### config.mk
export PLATFORM = asap7
export DESIGN_NAME = aes_mode_ctrl
export DESIGN_NICKNAME = d
export VERILOG_FILES = /design/src/rtl/aes_mode_ctrl.sv
export SDC_FILE = /design/constraint.sdc
export NUM_CORES = 2
export LEC_CHECK = 0
export BUFFER_PORTS_ARGS = -buffer_cell BUFx2_ASAP7_75t_R
export CAP_MARGIN = 20
export CELL_PAD_IN_SITES_DETAIL_PLACEMENT = 1
export CELL_PAD_IN_SITES_GLOBAL_PLACEMENT = 1
export CORE_ASPECT_RATIO = 1.25
export CORE_UTILIZATION = 45
export CORNER = TC
export DETAILED_ROUTE_END_ITERATION = 16
export PLACE_DENSITY = 0.81
export SYNTH_ARGS = -nofsm -noshare
export SYNTH_HDL_FRONTEND = slang
export SYNTH_SLANG_ARGS = --single-unit
### constraint.sdc
# times in ps, capacitances in fF
create_clock -name Clk -period 440 [get_ports Clk]
set_clock_uncertainty 15 [all_clocks]
set_input_delay 88 -clock Clk [delete_from_list [all_inputs] [get_ports Clk]]
set_output_delay 88 -clock Clk [all_outputs]
set_load 0.5 [all_outputs]
### src/rtl/aes_mode_ctrl.sv
// aes_mode_ctrl
// Chaining-mode controller between a 128-bit plaintext stream and an AES core
// whose result comes back as a narrow beat stream. Applies ECB, CBC or CTR
// around the core, reassembles the core result and re-serialises it at OUT_W.
// Optional CTR path (counter adder, PlainR xor): define AES_MODE_CTR_EN.
//
// state   | meaning
// IDLE    | wait for a plaintext block; apply IvLoad (immediate or pending)
// ISSUE   | present the mode operand to the core until it is accepted
// COLLECT | shift CORE_W core beats into the collection buffer
// EMIT    | send the mode-corrected result as OUT_W beats, MSB-first
module aes_mode_ctrl #(
    parameter int OUT_W  = 8,
    parameter int CORE_W = 8
) (
    input  logic                Clk,
    input  logic                RstN,
    input  logic [1:0]          Mode,
    input  logic [127:0]        Iv,
    input  logic                IvLoad,

    input  logic [127:0]        s_axis_tdata,
    input  logic                s_axis_tvalid,
    output logic                s_axis_tready,
    input  logic                s_axis_tlast,

    output logic [OUT_W-1:0]    m_axis_tdata,
    output logic [OUT_W/8-1:0]  m_axis_tkeep,
    output logic [OUT_W/8-1:0]  m_axis_tstrb,
    output logic                m_axis_tvalid,
    input  logic                m_axis_tready,
    output logic                m_axis_tlast,
    output logic [7:0]          m_axis_tid,
    output logic [7:0]          m_axis_tdest,
    output logic                m_axis_tuser,

    output logic [127:0]        core_m_axis_tdata,
    output logic [15:0]         core_m_axis_tkeep,
    output logic [15:0]         core_m_axis_tstrb,
    output logic                core_m_axis_tvalid,
    input  logic                core_m_axis_tready,
    output logic                core_m_axis_tlast,
    output logic [7:0]          core_m_axis_tid,
    output logic [7:0]          core_m_axis_tdest,
    output logic                core_m_axis_tuser,

    input  logic [CORE_W-1:0]   core_s_axis_tdata,
    input  logic                core_s_axis_tvalid,
    output logic                core_s_axis_tready,

    output logic                Busy
);

    typedef enum logic [1:0] {IDLE, ISSUE, COLLECT, EMIT} state_t;

    localparam logic [1:0] MODE_ECB = 2'b00;
    localparam logic [1:0] MODE_CBC = 2'b01;
`ifdef AES_MODE_CTR_EN
    localparam logic [1:0] MODE_CTR = 2'b10;
`endif

    // Down-counter reload values: beats remaining after the current one.
    localparam logic [4:0] CORE_LAST = 5'(128 / CORE_W - 1);
    localparam logic [4:0] OUT_LAST  = 5'(128 / OUT_W - 1);

    state_t         state_r, state_nxt;
    logic [1:0]     mode_r, pend_mode_r;
    logic [127:0]   iv_r, pend_iv_r, chain_r, col_r, res_r;
`ifdef AES_MODE_CTR_EN
    logic [127:0]   plain_r;
`endif
    logic           last_r, pend_r, pend_nxt;
    logic [4:0]     cnt_r;

    logic           s_tready_r, m_tvalid_r, m_tlast_r, core_tvalid_r, core_s_tready_r, busy_r;
    logic [OUT_W-1:0] m_tdata_r;
    logic [127:0]   core_tdata_r;

    logic           accept, issue_done, col_beat, col_done, emit_beat, emit_done;
    logic           iv_now, pend_apply;
    logic [127:0]   operand, col_full, res_full, res_sh;

    // Reserved mode, and CTR when the counter path is absent, fall back to ECB.
    function automatic logic [1:0] lat_mode(input logic [1:0] m);
        case (m)
            MODE_CBC: lat_mode = MODE_CBC;
`ifdef AES_MODE_CTR_EN
            MODE_CTR: lat_mode = MODE_CTR;
`endif
            default:  lat_mode = MODE_ECB;
        endcase
    endfunction

    // IvLoad gates tready in the same cycle so it always wins over a new block.
    assign s_axis_tready      = s_tready_r & ~IvLoad;
    assign m_axis_tdata       = m_tdata_r;
    assign m_axis_tvalid      = m_tvalid_r;
    assign m_axis_tlast       = m_tlast_r;
    assign m_axis_tkeep       = '0;
    assign m_axis_tstrb       = '0;
    assign m_axis_tid         = '0;
    assign m_axis_tdest       = '0;
    assign m_axis_tuser       = 1'b0;
    assign core_m_axis_tdata  = core_tdata_r;
    assign core_m_axis_tvalid = core_tvalid_r;
    assign core_m_axis_tkeep  = '0;
    assign core_m_axis_tstrb  = '0;
    assign core_m_axis_tlast  = 1'b0;
    assign core_m_axis_tid    = '0;
    assign core_m_axis_tdest  = '0;
    assign core_m_axis_tuser  = 1'b0;
    assign core_s_axis_tready = core_s_tready_r;
    assign Busy               = busy_r;

    assign iv_now     = (state_r == IDLE) && IvLoad;
    assign pend_apply = (state_r == IDLE) && pend_r && !IvLoad;

    // State register.
    always_ff @(posedge Clk) begin
        if (!RstN) state_r <= IDLE;
        else       state_r <= state_nxt;
    end

    // Next-state decode and per-state handshake strobes.
    always_comb begin
        state_nxt  = state_r;
        accept     = 1'b0;
        issue_done = 1'b0;
        col_beat   = 1'b0;
        col_done   = 1'b0;
        emit_beat  = 1'b0;
        emit_done  = 1'b0;
        pend_nxt   = pend_r;
        if (state_r == IDLE)   pend_nxt = 1'b0;
        else if (IvLoad)       pend_nxt = 1'b1;
        case (state_r)
            IDLE: begin
                if (s_axis_tready && s_axis_tvalid) begin
                    accept    = 1'b1;
                    state_nxt = ISSUE;
                end
            end
            ISSUE: begin
                if (core_m_axis_tready) begin
                    issue_done = 1'b1;
                    state_nxt  = COLLECT;
                end
            end
            COLLECT: begin
                if (core_s_axis_tvalid) begin
                    col_beat = 1'b1;
                    if (cnt_r == 5'd0) begin
                        col_done  = 1'b1;
                        state_nxt = EMIT;
                    end
                end
            end
            EMIT: begin
                if (m_axis_tready) begin
                    emit_beat = 1'b1;
                    if (cnt_r == 5'd0) begin
                        emit_done = 1'b1;
                        state_nxt = IDLE;
                    end
                end
            end
            default: state_nxt = IDLE;
        endcase
    end

    // Mode operand, collection shift and result formation.
    always_comb begin
        case (mode_r)
            MODE_CBC: operand = s_axis_tdata ^ chain_r;
`ifdef AES_MODE_CTR_EN
            MODE_CTR: operand = chain_r;
`endif
            default:  operand = s_axis_tdata;
        endcase
        col_full = (col_r << CORE_W) | 128'(core_s_axis_tdata);
        res_full = col_full;
`ifdef AES_MODE_CTR_EN
        if (mode_r == MODE_CTR) res_full = plain_r ^ col_full;
`endif
        res_sh = res_r << OUT_W;
    end

    // Datapath, chain/IV bookkeeping and registered outputs.
    always_ff @(posedge Clk) begin
        if (!RstN) begin
            mode_r          <= MODE_ECB;
            pend_mode_r     <= MODE_ECB;
            iv_r            <= '0;
            pend_iv_r       <= '0;
            chain_r         <= '0;
            col_r           <= '0;
            res_r           <= '0;
`ifdef AES_MODE_CTR_EN
            plain_r         <= '0;
`endif
            last_r          <= 1'b0;
            pend_r          <= 1'b0;
            cnt_r           <= '0;
            s_tready_r      <= 1'b0;
            m_tvalid_r      <= 1'b0;
            m_tlast_r       <= 1'b0;
            m_tdata_r       <= '0;
            core_tvalid_r   <= 1'b0;
            core_tdata_r    <= '0;
            core_s_tready_r <= 1'b0;
            busy_r          <= 1'b0;
        end else begin
            pend_r     <= pend_nxt;
            s_tready_r <= (state_nxt == IDLE) && !pend_nxt;
            busy_r     <= (state_nxt != IDLE);

            // Keep the latest IvLoad seen mid-block for the next IDLE entry.
            if (IvLoad && state_r != IDLE) begin
                pend_iv_r   <= Iv;
                pend_mode_r <= Mode;
            end
            if (iv_now) begin
                mode_r  <= lat_mode(Mode);
                iv_r    <= Iv;
                chain_r <= Iv;
            end else if (pend_apply) begin
                mode_r  <= lat_mode(pend_mode_r);
                iv_r    <= pend_iv_r;
                chain_r <= pend_iv_r;
            end

            if (accept) begin
`ifdef AES_MODE_CTR_EN
                plain_r       <= s_axis_tdata;
`endif
                last_r        <= s_axis_tlast;
                core_tvalid_r <= 1'b1;
                core_tdata_r  <= operand;
            end

            if (issue_done) begin
                core_tvalid_r   <= 1'b0;
                core_s_tready_r <= 1'b1;
                cnt_r           <= CORE_LAST;
            end

            if (col_beat) begin
                col_r <= col_full;
                if (col_done) begin
                    core_s_tready_r <= 1'b0;
                    res_r           <= res_full;
                    m_tvalid_r      <= 1'b1;
                    m_tdata_r       <= res_full[127 -: OUT_W];
                    m_tlast_r       <= last_r && (OUT_LAST == 5'd0);
                    cnt_r           <= OUT_LAST;
                    case (mode_r)
                        MODE_CBC: chain_r <= col_full;
`ifdef AES_MODE_CTR_EN
                        MODE_CTR: chain_r <= chain_r + 128'd1;
`endif
                        default:  chain_r <= chain_r;
                    endcase
                end else begin
                    cnt_r <= cnt_r - 5'd1;
                end
            end

            if (emit_beat) begin
                if (emit_done) begin
                    m_tvalid_r <= 1'b0;
                    m_tlast_r  <= 1'b0;
                    // A finished message restarts the chain from the latched IV.
                    if (last_r) chain_r <= iv_r;
                end else begin
                    res_r     <= res_sh;
                    m_tdata_r <= res_sh[127 -: OUT_W];
                    m_tlast_r <= last_r && (cnt_r == 5'd1);
                    cnt_r     <= cnt_r - 5'd1;
                end
            end
        end
    end

endmodule

### asap7_excerpts/config.mk
# From asap7/config.mk (excerpt)
# A value set with ?= is a default, which the design's own settings replace.
export DONT_USE_CELLS          = *x1p*_ASAP7* *xp*_ASAP7*
export DONT_USE_CELLS          += SDF* ICG*
export IO_PLACER_H             ?= M4
export IO_PLACER_V             ?= M5
export MIN_ROUTING_LAYER       ?= M2
export MIN_CLK_ROUTING_LAYER   ?= M4
export MAX_ROUTING_LAYER       ?= M7
### asap7_excerpts/tech.lef
# From asap7/lef/asap7_tech_1x_201209.lef (excerpt)
LAYER M2
  TYPE ROUTING ;
  DIRECTION HORIZONTAL ;
  WIDTH 0.018 ;
  PITCH 0.045 0.036 ;
END M2
LAYER M3
  TYPE ROUTING ;
  DIRECTION VERTICAL ;
  PITCH 0.036 ;
  WIDTH 0.018 ;
END M3
LAYER M4
  TYPE ROUTING ;
  DIRECTION HORIZONTAL ;
  PITCH 0.048 ;
  WIDTH 0.024 ;
END M4
LAYER M5
  TYPE ROUTING ;
  DIRECTION VERTICAL ;
  PITCH 0.048 ;
  WIDTH 0.024 ;
END M5
LAYER M6
  TYPE ROUTING ;
  DIRECTION HORIZONTAL ;
  PITCH 0.064 ;
  WIDTH 0.032 ;
END M6
LAYER M7
  TYPE ROUTING ;
  DIRECTION VERTICAL ;
  PITCH 0.064 ;
  WIDTH 0.032 ;
  TYPE ROUTING ;
  DIRECTION VERTICAL ;
END M7
# From asap7/lef/asap7sc7p5t_28_R_1x_220121a.lef (excerpt)
SITE asap7sc7p5t
  CLASS CORE ;
  SIZE 0.054 BY 0.270 ;
END asap7sc7p5t
### asap7_excerpts/setRC.tcl
# From asap7/setRC.tcl (excerpt)
# kohm/um and fF/um, for estimates until the routed wires are extracted.
set_layer_rc -layer M2 -resistance 4.62311E-02 -capacitance 1.84542E-01
set_layer_rc -layer M3 -resistance 3.63251E-02 -capacitance 1.53955E-01
set_layer_rc -layer M4 -resistance 2.03083E-02 -capacitance 1.89434E-01
set_layer_rc -layer M5 -resistance 1.93005E-02 -capacitance 1.71593E-01
set_layer_rc -layer M6 -resistance 1.18619E-02 -capacitance 1.76146E-01
set_layer_rc -layer M7 -resistance 1.25311E-02 -capacitance 1.47030E-01
set_wire_rc -signal -resistance 3.23151E-02 -capacitance 1.73323E-01
set_wire_rc -clock -resistance 5.13971E-02 -capacitance 1.44549E-01
### asap7_excerpts/cells.lib
/* Parts of the Liberty data used for synthesis and timing (excerpt, values as in the source).
   Cells: for some kinds of gate, the type with the most total area after synthesis. It also covers
   part of the worst setup path after layout. Some of that path's arcs have their delay table, with
   only the index points near the path's slews and loads. Of an arc's conditions, only those that
   set its delay on the path are kept. All files have the units and conditions of the first.
   Everything else is left out. */
/* asap7/lib/NLDM/asap7sc7p5t_AO_RVT_TT_nldm_211120.lib.gz */
library (asap7sc7p5t_AO_RVT_TT_nldm_211120) {
  delay_model : table_lookup;
  capacitive_load_unit (1,ff);
  leakage_power_unit : "1pW";
  time_unit : "1ps";
  voltage_unit : "1V";
  nom_temperature : 25;
  nom_voltage : 0.7;
  operating_conditions (PVT_0P7V_25C) {
    process : 1;
    temperature : 25;
    voltage : 0.7;
  }
  lu_table_template (delay_template_7x7_x1) {
    variable_1 : input_net_transition;
    variable_2 : total_output_net_capacitance;
  }
  cell (AO21x1_ASAP7_75t_R) {
    area : 0.08748;
    pin (Y) {
      direction : output;
      function : "(A1 * A2) + (B)";
      timing () {
        related_pin : "A2";
        timing_sense : positive_unate;
        timing_type : combinational;
        cell_rise (delay_template_7x7_x1) {
          index_1 ("80, 160, 320");
          index_2 ("0.72, 1.44, 2.88");
          values ( \
            "30.7877, 34.2057, 40.339", \
            "38.0617, 41.5957, 47.7751", \
            "47.2921, 51.3045, 57.6855" \
          );
        }
      }
    }
    pin (A1) {
      direction : input;
      capacitance : 0.556025;
      rise_capacitance : 0.556025;
      fall_capacitance : 0.547479;
    }
    pin (A2) {
      direction : input;
      capacitance : 0.57002;
      rise_capacitance : 0.57002;
      fall_capacitance : 0.56961;
    }
    pin (B) {
      direction : input;
      capacitance : 0.570737;
      rise_capacitance : 0.56451;
      fall_capacitance : 0.570737;
    }
  }
  cell (AO222x2_ASAP7_75t_R) {
    area : 0.17496;
    pin (Y) {
      direction : output;
      function : "(A1 * A2) + (B1 * B2) + (C1 * C2)";
      timing () {
        related_pin : "B1";
        timing_sense : positive_unate;
        timing_type : combinational;
        when : "(A1 * !A2 * B2 * !C1 * !C2)";
        cell_rise (delay_template_7x7_x1) {
          index_1 ("10, 20");
          index_2 ("1.44, 2.88, 5.76");
          values ( \
            "26.7921, 30.7746, 37.4722", \
            "30.1162, 34.0883, 40.7764" \
          );
        }
      }
    }
    pin (A1) {
      direction : input;
      capacitance : 0.547959;
      rise_capacitance : 0.540763;
      fall_capacitance : 0.547959;
    }
    pin (A2) {
      direction : input;
      capacitance : 0.514666;
      rise_capacitance : 0.51466;
      fall_capacitance : 0.514666;
    }
    pin (B1) {
      direction : input;
      capacitance : 0.544398;
      rise_capacitance : 0.537763;
      fall_capacitance : 0.544398;
    }
    pin (B2) {
      direction : input;
      capacitance : 0.499046;
      rise_capacitance : 0.499046;
      fall_capacitance : 0.497786;
    }
    pin (C1) {
      direction : input;
      capacitance : 0.589144;
      rise_capacitance : 0.589144;
      fall_capacitance : 0.588244;
    }
    pin (C2) {
      direction : input;
      capacitance : 0.545787;
      rise_capacitance : 0.545787;
      fall_capacitance : 0.538596;
    }
  }
}
/* asap7/lib/NLDM/asap7sc7p5t_INVBUF_RVT_TT_nldm_220122.lib.gz */
library (asap7sc7p5t_INVBUF_RVT_TT_nldm_211120) {
  lu_table_template (delay_template_7x7_x1) {
    variable_1 : input_net_transition;
    variable_2 : total_output_net_capacitance;
  }
  cell (BUFx10_ASAP7_75t_R) {
    area : 0.20412;
    pin (Y) {
      direction : output;
      function : "A";
      timing () {
        related_pin : "A";
        timing_sense : positive_unate;
        timing_type : combinational;
        cell_rise (delay_template_7x7_x1) {
          index_1 ("20, 40");
          index_2 ("46.08, 92.16, 184.32");
          values ( \
            "43.3769, 62.5371, 100.559", \
            "49.6565, 68.8049, 106.845" \
          );
        }
      }
    }
    pin (A) {
      direction : input;
      capacitance : 1.20694;
      rise_capacitance : 1.20694;
      fall_capacitance : 1.20673;
    }
  }
  cell (BUFx2_ASAP7_75t_R) {
    area : 0.0729;
    leakage_power () {
      value : 136.426;
    }
    pin (Y) {
      direction : output;
      function : "A";
    }
    pin (A) {
      direction : input;
      capacitance : 0.534279;
      rise_capacitance : 0.534279;
      fall_capacitance : 0.53423;
    }
  }
  cell (INVx1_ASAP7_75t_R) {
    area : 0.04374;
    leakage_power () {
      value : 51.1588;
    }
    pin (Y) {
      direction : output;
      function : "!A";
    }
    pin (A) {
      direction : input;
      capacitance : 0.619928;
      rise_capacitance : 0.619928;
      fall_capacitance : 0.619647;
    }
  }
}
/* asap7/lib/NLDM/asap7sc7p5t_OA_RVT_TT_nldm_211120.lib.gz */
library (asap7sc7p5t_OA_RVT_TT_nldm_211120) {
  cell (OA211x2_ASAP7_75t_R) {
    area : 0.11664;
    leakage_power () {
      value : 158.446;
    }
    pin (Y) {
      direction : output;
      function : "(A1 * B * C) + (A2 * B * C)";
    }
    pin (A1) {
      direction : input;
      capacitance : 0.488092;
      rise_capacitance : 0.483123;
      fall_capacitance : 0.488092;
    }
    pin (A2) {
      direction : input;
      capacitance : 0.516908;
      rise_capacitance : 0.516651;
      fall_capacitance : 0.516908;
    }
    pin (B) {
      direction : input;
      capacitance : 0.393812;
      rise_capacitance : 0.393812;
      fall_capacitance : 0.387549;
    }
    pin (C) {
      direction : input;
      capacitance : 0.404454;
      rise_capacitance : 0.404454;
      fall_capacitance : 0.395856;
    }
  }
}
/* asap7/lib/NLDM/asap7sc7p5t_SEQ_RVT_TT_nldm_220123.lib */
library (asap7sc7p5t_SEQ_RVT_TT_nldm_220123) {
  lu_table_template (delay_template_7x7) {
    variable_1 : input_net_transition;
    variable_2 : total_output_net_capacitance;
  }
  cell (DFFHQNx1_ASAP7_75t_R) {
    area : 0.2916;
    leakage_power () {
      value : 229.737;
    }
    pin (QN) {
      direction : output;
      function : "IQN";
      timing () {
        related_pin : "CLK";
        timing_sense : non_unate;
        timing_type : rising_edge;
        cell_rise (delay_template_7x7) {
          index_1 ("5, 10, 20, 40");
          index_2 ("5.76, 11.52");
          values ( \
            "73.0025, 96.6372", \
            "74.7336, 98.3684", \
            "77.9935, 101.628", \
            "83.3979, 107.046" \
          );
        }
      }
    }
    pin (CLK) {
      direction : input;
      capacitance : 0.474736;
      rise_capacitance : 0.474467;
      fall_capacitance : 0.474736;
    }
    pin (D) {
      direction : input;
      capacitance : 0.558822;
      rise_capacitance : 0.558822;
      fall_capacitance : 0.555706;
    }
    ff (IQN,IQNN) {
      clocked_on : "CLK";
      next_state : "!D";
    }
  }
}
/* asap7/lib/NLDM/asap7sc7p5t_SIMPLE_RVT_TT_nldm_211120.lib.gz */
library (asap7sc7p5t_SIMPLE_RVT_TT_nldm_211120) {
  lu_table_template (delay_template_7x7_x1) {
    variable_1 : input_net_transition;
    variable_2 : total_output_net_capacitance;
  }
  cell (AND4x1_ASAP7_75t_R) {
    area : 0.10206;
    pin (Y) {
      direction : output;
      function : "(A * B * C * D)";
      timing () {
        related_pin : "C";
        timing_sense : positive_unate;
        timing_type : combinational;
        cell_rise (delay_template_7x7_x1) {
          index_1 ("20, 40");
          index_2 ("2.88, 5.76");
          values ( \
            "43.0939, 55.3747", \
            "46.5106, 58.8373" \
          );
        }
      }
    }
    pin (A) {
      direction : input;
      capacitance : 0.59462;
      rise_capacitance : 0.593463;
      fall_capacitance : 0.59462;
    }
    pin (B) {
      direction : input;
      capacitance : 0.552521;
      rise_capacitance : 0.552521;
      fall_capacitance : 0.541169;
    }
    pin (C) {
      direction : input;
      capacitance : 0.549304;
      rise_capacitance : 0.549304;
      fall_capacitance : 0.53609;
    }
    pin (D) {
      direction : input;
      capacitance : 0.567779;
      rise_capacitance : 0.567779;
      fall_capacitance : 0.554802;
    }
  }
  cell (AND5x2_ASAP7_75t_R) {
    area : 0.2916;
    pin (Y) {
      direction : output;
      function : "(A * B * C * D * E)";
      timing () {
        related_pin : "B";
        timing_sense : positive_unate;
        timing_type : combinational;
        cell_rise (delay_template_7x7_x1) {
          index_1 ("40, 80, 160");
          index_2 ("5.76, 11.52");
          values ( \
            "53.0613, 66.2422", \
            "60.2541, 73.6135", \
            "69.7477, 83.212" \
          );
        }
      }
    }
    pin (A) {
      direction : input;
      capacitance : 0.997415;
      rise_capacitance : 0.99156;
      fall_capacitance : 0.997415;
    }
    pin (B) {
      direction : input;
      capacitance : 0.948971;
      rise_capacitance : 0.948971;
      fall_capacitance : 0.914831;
    }
    pin (C) {
      direction : input;
      capacitance : 0.977818;
      rise_capacitance : 0.977818;
      fall_capacitance : 0.94302;
    }
    pin (D) {
      direction : input;
      capacitance : 0.947618;
      rise_capacitance : 0.947618;
      fall_capacitance : 0.90668;
    }
    pin (E) {
      direction : input;
      capacitance : 0.934934;
      rise_capacitance : 0.934934;
      fall_capacitance : 0.895598;
    }
  }
  cell (NAND2x1_ASAP7_75t_R) {
    area : 0.08748;
    leakage_power () {
      value : 91.2355;
    }
    pin (Y) {
      direction : output;
      function : "(!A) + (!B)";
    }
    pin (A) {
      direction : input;
      capacitance : 0.990183;
      rise_capacitance : 0.990183;
      fall_capacitance : 0.953971;
    }
    pin (B) {
      direction : input;
      capacitance : 0.990331;
      rise_capacitance : 0.988843;
      fall_capacitance : 0.990331;
    }
  }
}
[Word-level counts from Yosys, hierarchy flattened]
Cells that the tools add are included.
Word-level totals
  register bits: 787
  output and inout port bits: 211
Operators by class
  add/subtract/negate cells: 1
  eq/ne operators: 7
  muxes and demuxes: 61
  bitwise operators: 5
  reductions and logical operators: 19
Operator list (number)
  two-way mux 128 bit: 15
  bitwise OR 128 x 8 -> 128 bit: 1
  bitwise XOR 128 bit: 1
  two-way mux 8 bit: 4
  two-way mux 1 bit: 28
  two-way mux 5 bit: 5
  two-way mux 2 bit: 8
  nonzero test 2 bit: 5
  equality test 2 x 1 -> 1 bit (second input constant): 4
  case mux 2 bit (4 select lines): 1
  logical AND 1 bit: 7
  equality test 5 x 1 -> 1 bit (second input constant): 1
  zero test 5 bit: 1
  subtractor 5 x 1 -> 5 bit (second input constant): 1
  equality test 2 bit (second input constant): 2
  zero test 2 bit: 2
  zero test 1 bit: 2
  inverter 1 bit: 2
  AND reduction 2 bit: 1
  OR reduction 2 bit: 1
  bitwise AND 1 bit: 1

[Longest topological paths before layout]
  depth after elaboration: 10
  gate-level depth with buffers: 8
  mapped depth without buffers: 4

[Worst setup path before layout]
Ideal clock, no wire load.
  path type: input-to-reg
  from: input IvLoad
  to: register chain_r[100]
  arrival time: 293.8 ps
  setup slack: 124.4 ps
  stages on the path: 6
  path buffers: 2
  cell sequence: INVx1 -> AO21x1 -> OA211x2 -> BUFx6f -> BUFx6f -> AO222x2
Between the ends
  word-level cells in the longest chain between the ends: 9
  elaborated cells on any way between the ends: 10
  those cells by class: mux (7); reduce/logical (3)
RTL lines
  from (decl): line 20  | input logic IvLoad,
  zero test 1 bit: line 116  | assign pend_apply = (state_r == IDLE) && pend_r && !IvLoad;
  logical AND 1 bit: line 116
  two-way mux 128 bit: line 226  | end else if (pend_apply) begin
  two-way mux 128 bit *: line 222  | if (iv_now) begin
  two-way mux 128 bit: line 249  | if (col_done) begin
  two-way mux 128 bit *: line 247  | if (col_beat) begin
  two-way mux 128 bit: line 273  | if (last_r) chain_r <= iv_r;
  two-way mux 128 bit: line 269  | if (emit_done) begin
  two-way mux 128 bit *: line 268  | if (emit_beat) begin
  to (signal assigned): line 257  | MODE_CBC: chain_r <= col_full;
  to (signal assigned): line 261  | default: chain_r <= chain_r;
  to (signal assigned): line 273
  to (decl): line 68  | logic [127:0] iv_r, pend_iv_r, chain_r, col_r, res_r;
Mark *: on every way between the ends. The rest lies on a longest branch, timed or not.
A chain may end at the register's enable or synchronous reset.

[Final worst setup path]
  from: register cnt_r[0]
  to: register chain_r[60]
Between the ends
  word-level cells in the longest chain between the ends: 9
  elaborated cells on any way between the ends: 11
  those cells by class: mux (10); reduce/logical (1)
RTL lines
  from (decl): line 73  | logic [4:0] cnt_r;
  from (signal assigned): line 264  | cnt_r <= cnt_r - 5'd1;
  from (signal assigned): line 278  | cnt_r <= cnt_r - 5'd1;
  zero test 5 bit *: line 152, 161
  two-way mux 1 bit *: line 152, 161
  two-way mux 1 bit: line 150  | if (core_s_axis_tvalid) begin
  two-way mux 1 bit: line 136  | case (state_r)
  two-way mux 128 bit: line 249
  two-way mux 128 bit: line 247
  two-way mux 128 bit: line 273
  two-way mux 128 bit: line 269
  two-way mux 128 bit *: line 268
Marked as above.

[Use of the excerpt's cells after synthesis]
Cells by type
  DFFHQNx1: number 778, area of all instances 226.865 sq um
  OA211x2: number 389, area of all instances 45.373 sq um
  NAND2x1: number 379, area of all instances 33.155 sq um
  BUFx2: number 438, area of all instances 31.930 sq um
  INVx1: number 633, area of all instances 27.687 sq um
  AO21x1: number 232, area of all instances 20.295 sq um
  AO222x2: number 92, area of all instances 16.096 sq um
  AND4x1: number 44, area of all instances 4.491 sq um
  AND5x2: number 1, area of all instances 0.292 sq um
  types not in the excerpt (27): number 1272, area of all instances 139.749 sq um
  all cells: number 4258, area of all instances 545.934 sq um

[Cell delays on the worst setup path of the routed design]
With extracted wires. A load is pins plus wire; the timer also models wire resistance, so a delay can differ from the table's value at that load.
Launch
  path type: reg-to-reg
  launch clock arrival: 103.4 ps
Arc by arc
  DFFHQNx1: arc CLK to QN, edges rise to rise, input wire delay 0.0 ps, input transition 18.7 ps, fanout 8, load 7.60 fF, arc delay 84.9 ps, output arrival 188.3 ps
  AND5x2: arc B to Y, edges rise to rise, input wire delay 0.4 ps, input transition 78.6 ps, fanout 7, load 6.41 fF, arc delay 61.2 ps, output arrival 249.8 ps
  AND4x1: arc C to Y, edges rise to rise, input wire delay 1.0 ps, input transition 40.0 ps, fanout 2, load 2.94 fF, arc delay 46.5 ps, output arrival 297.4 ps
  BUFx10: arc A to Y, edges rise to rise, input wire delay 0.5 ps, input transition 35.1 ps, fanout 64, load 49.80 fF, arc delay 34.0 ps, output arrival 331.9 ps
  AO21x1: arc A2 to Y, edges rise to rise, input wire delay 64.0 ps, input transition 202.8 ps, fanout 1, load 0.58 fF, arc delay 39.8 ps, output arrival 435.6 ps
  AO222x2: arc B1 to Y, edges rise to rise, input wire delay 0.0 ps, input transition 14.1 ps, fanout 1, load 0.59 fF, arc delay 25.8 ps, output arrival 461.5 ps
End of the path
  arrival time: 461.5 ps
  data required time: 506.5 ps
  setup slack: 45.0 ps

==> metrics.md <==
| Metric | Value |
|---|---|
| CP required | `507 ps` |
| Startpoint Class | `flip-flop` |
| Vias | `between 30000 and 40000` |
| Die footprint | `roughly 0.0014 sq mm` |
| Deepest clock path buffer count | `3` |
| Crit-path cells | `AND5x2 -> AND4x1 -> BUFx10 -> AO21x1 -> AO222x2` |
| Wire length on M3 | `between 6 and 7 mm` |
| Final Max Slew Viols | `0` |
| Hold_sp | `Iv[127]` |
| Synth Register Bits | `roughly 800` |
| Fin cells | `between 4000 and 5000` |
| Mapped Cells | `4258` |
| Mean Syn Cell Area | `between 0.1 and 0.15 sq um` |
| Max rail drop VDD | `between 3000 and 4000 uV` |
| Setup Viol. Count Final | `0` |
| Die height | `~40 um` |
| R2r startpoint | `cnt_r[0]$_SDFF_PN0_` |
| Worst min path class | `in2reg` |
| Postcts setup bufs | `0` |
| First-pass GRT wire length | `around 20 mm` |
| # diodes | `0` |
| Part of the Yosys area used for sequential elements | `0.416` |
| Root Driver | `BUFx8` |
| Post-synthesis cell area | `~550 sq um` |
| Largest net degree at the start of global routing | `approximately 180` |
| Clock sink total | `778` |
| Placed Instances | `~4700` |
| Area of the multi-input gates | `around 260 sq um` |
| Number of global-route vias before repair | `between 30000 and 40000` |
| Cell variety after synth | `36` |
| Hold depth | `2` |
| DP Worst Slack | `around 70 ps` |
| GPL Wtd Cong | `~0.57` |
| Total gr overflow | `0` |
| Routed len/inst | `2.64 um` |
| Maximum clock frequency | `2530 MHz` |
| Vias per inst | `around 7.9` |
| Layout cell share with drive strength beyond 1 | `0.386` |
| End of the worst register-to-register path | `chain_r[60]$_SDFF_PN0_` |
| CP Capture Type | `flip-flop` |
| Yosys Warn Count | `1` |
| DR pass1 iterations | `5` |
| Ys async rst share | `0` |
| Global Route Usage Sum | `0.111` |
| CTS tree | `done` |
| Lkg Pwr | `roughly 550 nW` |
| DRT iter0 DRCs | `1076` |
| FF-to-FF path depth | `5` |
| Slowest stage cell, crit path | `DFFHQNx1` |
| RSZ-0062 raised after global routing | `no` |
| Slew Limit Headroom | `0.0782` |
| Drt total wl | `roughly 13 mm` |
| Crit share post-route | `0.898` |
| Worst Hold Path EP | `pend_iv_r[127]$_SDFFE_PN0P_` |
| Antenna-violating nets left | `0` |
| Worst-margin pin slew | `about 290 ps` |
| Max incr delay on CP | `85 ps` |
| Cell Pwr Density | `8130 mW/mm^2` |
| Final hold vios | `0` |
| DRC | `0` |
| Max cap viols | `0` |
| # H-tree levels | `2` |
| CTS buffer count | `between 40 and 50` |
| Critical path class | `reg2reg` |
| Area delta synth->final | `9.08%` |
| Nets | `4819` |
| Fillers | `a little under 8000` |
| IO Count | `between 400 and 500` |
| HPWL after DPL | `8.66 mm` |
| Setup TNS | `0 ps` |
| FF+latch area | `227 sq um` |
| Post-route setup slack | `45.0 ps` |
| Flop-to-flop setup slack | `~45 ps` |
| Core area | `approximately 0.0012 sq mm` |
| Min Tclk post-route | `395 ps` |
| Port-buffer cells | `around 420` |
| DRT M2 WL | `5.14 mm` |
| Most used DFF post-synth | `DFFHQNx1` |
| CP max FO | `64` |
| Worst skew pair latency | `slightly above 100 ps` |
| Worst EP arrival | `462 ps` |
| Status | `complete, no violations` |
| Clock transition at path regs | `19 ps` |
| Initial Util | `0.455` |
| M4 routed WL | `1.15 mm` |
| Row count | `approximately 140` |
| Die Width | `between 30 and 40 um` |
==> how the worst max path moves through the flow <==
stage                     startpoint                 endpoint  cells after the start
6_report         cnt_r[0]$_SDFF_PN0_   chain_r[60]$_SDFF_PN0_                      5
5_1_grt          cnt_r[0]$_SDFF_PN0_     res_r[73]$_SDFF_PN0_                      5
4_1_cts        state_r[1]$_SDFF_PN0_   iv_r[122]$_SDFFE_PN0P_                      5
3_5_place_dp           m_axis_tready   chain_r[75]$_SDFF_PN0_                      7
3_3_place_gp           m_axis_tready   chain_r[76]$_SDFF_PN0_                      7
2_1_floorplan                 IvLoad  chain_r[100]$_SDFF_PN0_                      6
==> routing by layer <==
layer	track usage	part of all wire	vias up
M4	0.0223	0.088	321
M2	0.268	0.39	21500
M5	0.0214	0.030	2
M6	0	0	0
M7	0	0	-
M3	0.227	0.49	2171
M1	-	-	14900
==> worst max-delay path, delay by kind of cell (launching register included) <==
family | cells | cell delay (ps)
buffers and inverters | 1 | 34
AO/OA/AOI/OAI | 2 | 66
AND/OR/NAND/NOR | 2 | 108
flip-flops | 1 | 85
==> sequential cells by signal (all words and copies together), names as in the netlist, 2 cells and up <==
name	count
state_r	2
chain_r	128
pend_mode_r	2
m_axis_tdata	8
col_r	120
core_m_axis_tdata	128
cnt_r	5
pend_iv_r	128
res_r	120
iv_r	128
==> cells by family (layout without fill, tap and decap cells) <==
kind of cell | count (synthesis) | after routing | synth area share
other | 1 | 69 | 0.0000801
xor gates and xnor gates | 129 | 129 | 0.0379
buffers and inverters | 1088 | 1339 | 0.113
and+or+nand+nor | 1078 | 1078 | 0.175
AOI/OAI and AO/OA | 1184 | 1184 | 0.259
DFF | 778 | 778 | 0.416
==> cells in the final DEF (no fill, tap or decap), types with 130 or more instances in the layout <==
cell,count
AND2x2,144
NAND2x1,379
AO21x1,231
OR3x1,217
BUFx2,545
DFFHQNx1,775
OA21x2,134
INVx1,631
OA211x2,389
OR2x2,130
==> synthesized netlist by cell type, drive strengths merged, types with 2 or more instances <==
library cell | number | area [sq um]
AOI221 | 2 | 0.408
BUF | 455 | 33.8
AO21 | 232 | 20.3
INV | 633 | 27.7
AND2 | 144 | 12.6
DFFHQN | 778 | 227
XNOR2 | 129 | 20.7
AO221 | 32 | 4.67
AO32 | 92 | 10.7
OA222 | 4 | 0.700
AND5 | 2 | 0.408
AO222 | 92 | 16.1
NOR3 | 2 | 0.321
AO31 | 23 | 5.37
NAND2 | 379 | 33.2
AOI21 | 108 | 12.6
AOI211 | 28 | 4.90
OAI22 | 13 | 1.90
OA211 | 389 | 45.4
OR3 | 217 | 19.0
AO22 | 32 | 4.34
OAI21 | 2 | 0.233
OA21 | 134 | 13.7
OR2 | 130 | 11.4
OR4 | 2 | 0.204
AND4 | 44 | 4.49
AND3 | 125 | 10.9
NOR2 | 32 | 2.80
==> timing repair <==
item,CTS,global route
hold endpoints to repair,126,2
hold buffers,126,2
resized for setup,0,0
==> metrics by stage <==
step / utilization / hold WS [ps] / instance area (sq um) / total power [mW]
finish: 0.496 / 9.59 / 595 / 4.84
global route: 0.496 / 0.861 / 595 / 4.96
CTS: 0.496 / 0.337 / 595 / 4.86
detailed placement: 0.472 / 42.8 / 566 / 3.23
global placement: 0.472 / 44.8 / 566 / 3.22
floorplan: - / 41.4 / 549 / 3.09
==> cell type report <==
cell class                      count  share of cell area
Clock buffer                       68              0.0308
Clock inverter                      9             0.00233
Inverter                          633              0.0465
Multi-Input combinational cell   2391               0.433
Sequential cell                   778               0.381
Tap cell                          358              0.0175
Tie cell                           69             0.00507
Timing Repair Buffer              629              0.0842
==> power by group <==
part	leakage, nW	switching, mW	total [mW]	internal [mW]
logic	349	0.424	0.814	0.389
clock network	29.8	0.771	1.66	0.888
registers	173	0.0757	2.37	2.29
total	552	1.27	4.84	3.57
No activity file was read; power rests on OpenSTA's default activity.
